`config.mk`:
```
export PLATFORM = asap7
export DESIGN_NAME = load_store_initiator
export DESIGN_NICKNAME = d
export VERILOG_FILES = /design/src/rtl/load_store_initiator.sv
export SDC_FILE = /design/constraint.sdc
export NUM_CORES = 1
export LEC_CHECK = 0
export BUFFER_PORTS_ARGS = -buffer_cell BUFx2_ASAP7_75t_R
export CORE_ASPECT_RATIO = 0.75
export CORE_UTILIZATION = 41
export CORNER = TC
export DETAILED_ROUTE_END_ITERATION = 7
export HOLD_SLACK_MARGIN = 3.0
export PLACE_DENSITY = 0.73
export SLEW_MARGIN = 0
export SYNTH_ARGS = -nofsm -noshare
export SYNTH_HDL_FRONTEND = slang
export SYNTH_SLANG_ARGS = --single-unit
```
`constraint.sdc`:
```
# times in ps, capacitances in fF
create_clock -name clk -period 755 [get_ports clk]
set_input_delay 75.5 -clock clk [delete_from_list [all_inputs] [get_ports clk]]
set_output_delay 75.5 -clock clk [all_outputs]
set_load 1 [all_outputs]
```
`src/rtl/load_store_initiator.sv`:
```
// Data-memory bus initiator: one load/store per instruction over req/gnt/rvalid.
// Stalls the pipeline until completion; returns extended load data or an error pulse.
module load_store_initiator #(
    parameter int TIMEOUT = 16,
    parameter int CNT_W   = 8
) (
    input  logic        clk,
    input  logic        reset,
    input  logic        Ctl_MemRead_in,
    input  logic        Ctl_MemWrite_in,
    input  logic [2:0]  funct3_in,
    input  logic [31:0] addr_in,
    input  logic [31:0] wdata_in,
    input  logic [4:0]  Rd_in,
    output logic        stall,
    output logic        mem_req,
    output logic        mem_we,
    output logic [31:0] mem_addr,
    output logic [3:0]  mem_be,
    output logic [31:0] mem_wdata,
    input  logic        mem_gnt,
    input  logic        mem_rvalid,
    input  logic [31:0] mem_rdata,
    output logic        ld_valid,
    output logic [31:0] ld_data,
    output logic [4:0]  ld_rd,
    output logic        access_err,
    output logic        bus_err
);

    typedef enum logic [1:0] {
        S_IDLE,
        S_REQ,
        S_WAIT_R
    } state_t;

    localparam bit             TO_EN = (TIMEOUT != 0);
    localparam logic [CNT_W-1:0] LAST =
        CNT_W'(TIMEOUT > 0 ? TIMEOUT - 1 : 0);

    state_t            state_q, state_d;
    logic [CNT_W-1:0]  cnt_q, cnt_d;
    logic [29:0]       word_q, word_d;
    logic [1:0]        off_q, off_d;
    logic              we_q, we_d;
    logic [3:0]        be_q, be_d;
    logic [31:0]       wdata_q, wdata_d;
    logic [2:0]        f3_q, f3_d;
    logic [4:0]        rd_q, rd_d;
    logic              ld_valid_q, ld_valid_d;
    logic [31:0]       ld_data_q, ld_data_d;
    logic [4:0]        ld_rd_q, ld_rd_d;
    logic              aerr_q, aerr_d;
    logic              berr_q, berr_d;

    logic        req_any;
    logic        f3_ok;
    logic        align_ok;
    logic        legal;
    logic        start;
    logic        done_st;
    logic        done_ld;
    logic        hit;
    logic [3:0]  be_new;
    logic [31:0] wdata_new;
    logic [7:0]  byte_sel;
    logic [15:0] half_sel;
    logic [31:0] ld_ext;

    // Request legality: funct3 valid for the op, natural alignment, not both ops
    always_comb begin
        req_any = Ctl_MemRead_in | Ctl_MemWrite_in;
        f3_ok   = 1'b0;
        case (funct3_in)
            3'b000, 3'b001, 3'b010: f3_ok = 1'b1;
            3'b100, 3'b101:         f3_ok = ~Ctl_MemWrite_in;
            default:                f3_ok = 1'b0;
        endcase
        align_ok = 1'b1;
        case (funct3_in[1:0])
            2'b01:   align_ok = ~addr_in[0];
            2'b10:   align_ok = (addr_in[1:0] == 2'b00);
            default: align_ok = 1'b1;
        endcase
        legal = f3_ok & align_ok & ~(Ctl_MemRead_in & Ctl_MemWrite_in);
        start = (state_q == S_IDLE) & req_any & legal;
    end

    // Store lane placement; loads always fetch the whole word
    always_comb begin
        be_new    = 4'hF;
        wdata_new = wdata_in;
        if (Ctl_MemWrite_in) begin
            case (funct3_in[1:0])
                2'b00: begin
                    be_new    = 4'b0001 << addr_in[1:0];
                    wdata_new = {4{wdata_in[7:0]}};
                end
                2'b01: begin
                    be_new    = 4'b0011 << addr_in[1:0];
                    wdata_new = {2{wdata_in[15:0]}};
                end
                default: begin
                    be_new    = 4'hF;
                    wdata_new = wdata_in;
                end
            endcase
        end
    end

    // Load lane extraction and sign/zero extension
    always_comb begin
        case (off_q)
            2'd0:    byte_sel = mem_rdata[7:0];
            2'd1:    byte_sel = mem_rdata[15:8];
            2'd2:    byte_sel = mem_rdata[23:16];
            default: byte_sel = mem_rdata[31:24];
        endcase
        half_sel = off_q[1] ? mem_rdata[31:16] : mem_rdata[15:0];
        case (f3_q)
            3'b000:  ld_ext = {{24{byte_sel[7]}}, byte_sel};
            3'b100:  ld_ext = {24'd0, byte_sel};
            3'b001:  ld_ext = {{16{half_sel[15]}}, half_sel};
            3'b101:  ld_ext = {16'd0, half_sel};
            default: ld_ext = mem_rdata;
        endcase
    end

    // Completion, timeout and stall; completion beats a same-cycle timeout
    always_comb begin
        done_st = (state_q == S_REQ) & mem_gnt & we_q;
        done_ld = ((state_q == S_REQ) & mem_gnt & ~we_q & mem_rvalid)
                | ((state_q == S_WAIT_R) & mem_rvalid);
        hit     = TO_EN & (state_q != S_IDLE) & (cnt_q == LAST)
                & ~done_st & ~done_ld;
        stall   = start
                | ((state_q == S_REQ) & ~(mem_gnt & (we_q | mem_rvalid)) & ~hit)
                | ((state_q == S_WAIT_R) & ~mem_rvalid & ~hit);
    end

    // Next-state and registered-output logic
    always_comb begin
        state_d    = state_q;
        cnt_d      = cnt_q;
        word_d     = word_q;
        off_d      = off_q;
        we_d       = we_q;
        be_d       = be_q;
        wdata_d    = wdata_q;
        f3_d       = f3_q;
        rd_d       = rd_q;
        ld_valid_d = 1'b0;
        ld_data_d  = ld_data_q;
        ld_rd_d    = ld_rd_q;
        aerr_d     = 1'b0;
        berr_d     = 1'b0;
        unique case (state_q)
            S_IDLE: begin
                if (start) begin
                    state_d = S_REQ;
                    cnt_d   = '0;
                    word_d  = addr_in[31:2];
                    off_d   = addr_in[1:0];
                    we_d    = Ctl_MemWrite_in;
                    be_d    = be_new;
                    wdata_d = wdata_new;
                    f3_d    = funct3_in;
                    rd_d    = Rd_in;
                end else if (req_any) begin
                    aerr_d = 1'b1;
                end
            end
            S_REQ: begin
                cnt_d = cnt_q + CNT_W'(1);
                if (done_st) begin
                    state_d = S_IDLE;
                end else if (done_ld) begin
                    state_d    = S_IDLE;
                    ld_valid_d = 1'b1;
                    ld_data_d  = ld_ext;
                    ld_rd_d    = rd_q;
                end else if (hit) begin
                    state_d = S_IDLE;
                    berr_d  = 1'b1;
                end else if (mem_gnt) begin
                    state_d = S_WAIT_R;
                end
            end
            S_WAIT_R: begin
                cnt_d = cnt_q + CNT_W'(1);
                if (done_ld) begin
                    state_d    = S_IDLE;
                    ld_valid_d = 1'b1;
                    ld_data_d  = ld_ext;
                    ld_rd_d    = rd_q;
                end else if (hit) begin
                    state_d = S_IDLE;
                    berr_d  = 1'b1;
                end
            end
            default: state_d = S_IDLE;
        endcase
    end

    // State and datapath registers
    always_ff @(posedge clk or negedge reset) begin
        if (!reset) begin
            state_q    <= S_IDLE;
            cnt_q      <= '0;
            word_q     <= '0;
            off_q      <= '0;
            we_q       <= 1'b0;
            be_q       <= '0;
            wdata_q    <= '0;
            f3_q       <= '0;
            rd_q       <= '0;
            ld_valid_q <= 1'b0;
            ld_data_q  <= '0;
            ld_rd_q    <= '0;
            aerr_q     <= 1'b0;
            berr_q     <= 1'b0;
        end else begin
            state_q    <= state_d;
            cnt_q      <= cnt_d;
            word_q     <= word_d;
            off_q      <= off_d;
            we_q       <= we_d;
            be_q       <= be_d;
            wdata_q    <= wdata_d;
            f3_q       <= f3_d;
            rd_q       <= rd_d;
            ld_valid_q <= ld_valid_d;
            ld_data_q  <= ld_data_d;
            ld_rd_q    <= ld_rd_d;
            aerr_q     <= aerr_d;
            berr_q     <= berr_d;
        end
    end

    assign mem_req    = (state_q == S_REQ);
    assign mem_we     = we_q;
    assign mem_addr   = {word_q, 2'b00};
    assign mem_be     = be_q;
    assign mem_wdata  = wdata_q;
    assign ld_valid   = ld_valid_q;
    assign ld_data    = ld_data_q;
    assign ld_rd      = ld_rd_q;
    assign access_err = aerr_q;
    assign bus_err    = berr_q;

endmodule

```
# Yosys cells after proc, flatten, opt, wreduce, memory -nomap -nowiden
# Index checks and enable logic that the tools add are counted.
op_classes:
  addsub: 1
  bitwise_logic: 32
  eq_ne: 18
  n_reduce_logical: 16
  muxes: 35
  shifts: 2
op_table:
  columns: ["operator", "count"]
  rows:
  - ["$pmux 32 s2", 2]
  - ["$pmux 32 s4", 1]
  - ["$mux 32", 3]
  - ["$pmux 8 s3", 1]
  - ["$and 1x1->1", 18]
  - ["$mux 16", 1]
  - ["$pmux 8 s2", 1]
  - ["$mux 2", 7]
  - ["$eq 3x3->1 const B", 4]
  - ["$mux 5", 2]
  - ["$pmux 5 s2", 1]
  - ["$not 1->1", 9]
  - ["$add 8x1->8 const B", 1]
  - ["$eq 8x4->1 const B", 1]
  - ["$logic_not 2->1", 4]
  - ["$mux 1", 8]
  - ["$mux 8", 1]
  - ["$pmux 1 s2", 4]
  - ["$pmux 4 s2", 1]
  - ["$eq 2x1->1 const B", 3]
  - ["$eq 2x2->1 const B", 3]
  - ["$eq 3x1->1 const B", 2]
  - ["$logic_not 3->1", 2]
  - ["$pmux 2 s3", 1]
  - ["13 further kinds", 23]
word_totals:
  out_inout_bits: 111
  reg_bits: 127
  wordCells: 118
  input_bits: 110

# Depth between registers and ports, before layout
depth:
  word_depth: 11
  depth_mapped: 8
  depth_no_buf: 6

# Worst setup path after synthesis
# Ideal clock, no wire load.
synth_path:
  path_kind: "register to output"
  from: "register state_q[0]"
  to: "output port stall"
  slack_ps: 449.6
  t_required_ps: 679.5
  n_path_buf: 2
  arrival_ps: 229.9
  path_stages_with_launch: 6
  cell_sequence: "DFFASRHQNx1 > OA211x2 > NAND2x2 > BUFx3 > BUFx3 > OAI21x1"
synth_via:
  elab_chain_cells: 11
  elab_cells_between_ends: 24
  cone_classes: "eq/ne (2); bitwise (20); reduce/logical (2)"
synth_lines:
  columns: ["item", "line", "source"]
  rows:
  - ["start, declared", "41", "state_t state_q, state_d;"]
  - ["start signal, assigned", "223", "state_q <= state_d;"]
  - ["$eq 2x1->1", "131, 132, 137", null]
  - ["$and 1x1->1", "131, 132", null]
  - ["$and 1x1->1 (2 in a row)", "132", "done_ld = ((state_q == S_REQ) & mem_gnt & ~we_q & mem_rvalid)"]
  - ["$or 1x1->1", "133", "| ((state_q == S_WAIT_R) & mem_rvalid);"]
  - ["$not 1->1", "135", "& ~done_st & ~done_ld;"]
  - ["$and 1x1->1", "135", null]
  - ["$not 1->1", "137, 138", null]
  - ["$and 1x1->1", "137", "| ((state_q == S_REQ) & ~(mem_gnt & (we_q | mem_rvalid)) & ~hit)"]
  - ["$or 1x1->1", "137", null]
  - ["$or 1x1->1 *", "138", "| ((state_q == S_WAIT_R) & ~mem_rvalid & ~hit);"]
  - ["end, declared", "15", "output logic stall,"]
# Mark *: on every way between the ends. The rest lies on a longest branch, timed or not.

# Worst setup path after layout
layout_path:
  from: "register state_q[1]"
  to: "output port stall"
# Same word-level chain as after synthesis.

==> flow_metrics.py <==
metrics = {
    "status": {
        "outcome": "finished clean",
    },
    "floorplan": {
        "die_y_um": 15.5,
        "die_w_um": 20.0,
        "core_sq_um": 238,
        "dieArea_sq_um": 311,
        "io_pins": 221,
        "rows": 49,
        "start_util_pct": 42.1,
    },
    "setup_path": {
        "cp-start-kind": "flip-flop",
        "critPathArrivalTime_ps": 414,
        "worst-path-max-fanout": 50,
        "cpMaxStageDelayCell": "DFFASRHQNx1",
        "reg2reg_slack_ps": 293,
        "reg2regPathDepth": 7,
        "critPathBufInv": 2,
        "crit_type": "reg -> out",
        "rr_startpoint": "state_q[1]$_DFFE_PN0P_",
        "worstPathRequired_ps": 680,
        "crit_path_end_kind": "output port",
        "cp_slowest_stage_delay_ps": 85,
        "cpLargestDelayFamily": "flip-flops",
        "crit_chain": "OA211x2 -> BUFx3 -> NAND2x2 -> OAI21x1 -> BUFx2",
        "r2r-end": "ld_data[13]$_DFFE_PN0P_",
    },
    "power": {
        "power_frac_seq_pct": 36.9,
        "ir_drop_mv": 1.97,
        "switching_power_mw": 0.365,
        "leakagePower_nw": 86.4,
        "power_frac_comb_pct": 43.2,
        "p_sw_share_pct": 34.9,
        "p_per_area_nw_per_um2": 8310,
        "power.internal_mw": 0.681,
        "clkPwrFrac_pct": 19.8,
    },
    "drt": {
        "drtIter0Drc": 224,
        "drcViolationCount": 0,
        "ant_nets": 0,
        "dr.pass1.iters": 4,
        "wire_per_inst_um": 2.11,
        "vias": 7925,
        "detail_route.wirelength_mm": 2.46,
        "avgViaCountPerCell": 6.79,
    },
    "clock_tree": {
        "clk_pin_slew_ps": 16,
        "clk_latency_ps": 83,
        "cts_resized": 0,
        "clock-root-buffer": "BUFx4",
        "tritoncts": "done",
        "clock_path_buffers": 2,
        "cts_sinks": 127,
        "htreeDepth": 4,
        "numCtsBuffers": 17,
    },
    "logic_synthesis": {
        "synth_ff_type": "DFFASRHQNx1",
        "synth_top_cells_by_count": "INVx1, DFFASRHQNx1, AO21x1",
        "synth_top_cell_area_share_pct": 48.1,
        "synth_compound_gate_area_share_pct": 26.4,
        "synth_comb_area_leader": "compound AO/OA/AOI/OAI gates",
        "yosys.area_share.simple_pct": 14.5,
        "synth-warning-count": 1,
        "synth.largest_area_cell": "DFFASRHQNx1",
        "synthArstFlopShare_pct": 100,
        "yosysUniqueCellTypes": 33,
        "seq_area_frac_synth_pct": 48.1,
        "synth_seq_cells": 127,
        "yosysMostFrequentCell": "INVx1",
        "avgSynthCellArea_sq_um": 0.136,
        "synthAdderAreaFrac_pct": 0,
        "synth_xor_area_share_pct": 0.481,
        "synth_area_sq_um": 100,
        "synth_area_leaders": "DFFASRHQNx1, AO21x1, INVx1",
        "syn_inst": 734,
    },
    "global_route": {
        "grt_pass1_vias": 7109,
        "grt_busiest_layer": "M2",
        "use_m4_pct": 5.56,
        "gr-usage-m2_pct": 22.8,
        "gr-usage-m3_pct": 15.8,
        "gr-usage-all-layers_pct": 9.46,
        "grt_pass1_wl_mm": 3.77,
        "grt_overflow_total": 0,
        "grt_max_degree": 106,
    },
    "timing": {
        "slew_viol_final": 0,
        "clock.fmax_mhz": 2040,
        "worst_pin_slew_ps": 284,
        "slew_headroom_pct": 11.2,
        "setup_viol": 0,
        "fin_tns_setup_ps": 0,
        "fin_ws_ps": 266,
        "hold_viol": 0,
        "min_period_ps": 489,
        "period_share_pct": 64.8,
        "skew_ps": 4.63,
        "rsz0062_at_grt": "false",
    },
    "layout": {
        "antennaDiodeCount": 0,
        "drive_gt1_share_pct": 35.9,
        "fillers": 1318,
        "area_growth_pct": 25.8,
        "nNetsFinal": 1166,
    },
    "placed_design": {
        "preCtsSetupSlack_ps": 289,
        "dpl.hpwl_mm": 1.82,
        "place_congestion": 0.573,
        "portBuffers": 218,
    },
    "run": {
        "max_cap_viol_count": 0,
    },
    "worst_hold_path": {
        "hold_path.class": "in -> async",
    },
}
-- cell families after synthesis --
| logic type | Yosys count |
|---|---|
| compound gates | 247 |
| xor+xnor | 3 |
| buf+inv | 191 |
| flops | 127 |
| other cells | 2 |
| simple gates | 164 |
-- sequential cells by signal, summed over array words and instances, names as in the netlist --
register,cells
word_q,30
mem_be,4
mem_wdata,32
access_err,1
ld_data,32
rd_q,5
f3_q,3
bus_err,1
ld_valid,1
state_q,2
cnt_q,8
mem_we,1
ld_rd,5
off_q,2
-- worst register-to-register path, delay by kind of cell, from the launching register on --
family                 cells  stage delay [ps]
AOI/OAI and AO/OA          3              104
DFF                        1               84
buffers and inverters      3              218
and+or+nand+nor            1               30
-- per-layer routing --
layer | part of all wire (%) | routed length [um] | vias up
M7 | 0 | 0 | -
M3 | 41 | 1010 | 619
M5 | 5.0 | 122 | 0
M1 | - | - | 2921
M4 | 15 | 381 | 130
M6 | 0 | 0 | 0
M2 | 38 | 944 | 4255
-- worst max-delay path by stage --
stage | endpoint | startpoint | depth (start not counted) | slack [ps]
6_report | stall | state_q[1]$_DFFE_PN0P_ | 5 | 266
3_5_place_dp | mem_wdata[27]$_DFFE_PN0P_ | funct3_in[0] | 8 | 289
5_1_grt | stall | state_q[1]$_DFFE_PN0P_ | 5 | 245
3_3_place_gp | mem_wdata[24]$_DFFE_PN0P_ | funct3_in[0] | 8 | 293
2_1_floorplan | stall | state_q[0]$_DFFE_PN0P_ | 5 | 450
4_1_cts | stall | state_q[1]$_DFFE_PN0P_ | 5 | 264
-- stage by stage --
stage          instance area [sq um]  cells  hold slack, ps  utilization (%)  power (mW)
4_1_cts                          126   1167            11.0             52.9        1.05
3_5_place_dp                     121   1134            57.3             50.8       0.844
2_1_floorplan                    106    861            54.3                -       0.709
6_report                         126   1167            9.50             52.9        1.05
3_3_place_gp                     121   1134            56.8             50.8       0.839
5_1_grt                          126   1167            7.25             52.9        1.09
-- power groups by stage --
| stage | Combinational, mW | Clock [mW] | Sequential [mW] |
|---|---|---|---|
| after floorplan | 0.337 | 0 | 0.372 |
| after global placement | 0.449 | 0 | 0.389 |
| after detailed placement | 0.453 | 0 | 0.390 |
| after CTS | 0.455 | 0.209 | 0.387 |
| after global routing | 0.477 | 0.216 | 0.392 |
| final | 0.452 | 0.208 | 0.387 |
-- repair_timing --
action | CTS | global route
endpoints found under the setup margin | 0 | 0
hold buffers | 1 | 0
setup buffers | 0 | 0
endpoints found under the hold margin | 22 | 0
-- layout make-up --
class                      count  area, sq um  share of cell area (%)
tap                           98         2.86                    2.27
timing repair buffer         224         16.5                    13.1
clock inverter                11        0.977                   0.776
clock buffer                  21         4.10                    3.25
inverter                     143         6.27                    4.98
sequential                   127         48.1                    38.2
tie                          129         5.64                    4.48
multi-input combinational    414         41.4                    32.9
-- cells in the final DEF (no fill, tap or decap), drive strengths merged, types with 8 or more instances in the layout --
cell type and instances:
OA22 13, AO22 8, TIEHI 127, AND3 50, DFFASRHQN 127, AO21 112
BUF 245, OA21 22, INV 154, NAND2 32, OA211 21, AOI22 10
AOI21 26, OAI21 25, AND2 62
Note: power is estimated with default switching activity, not from simulation.
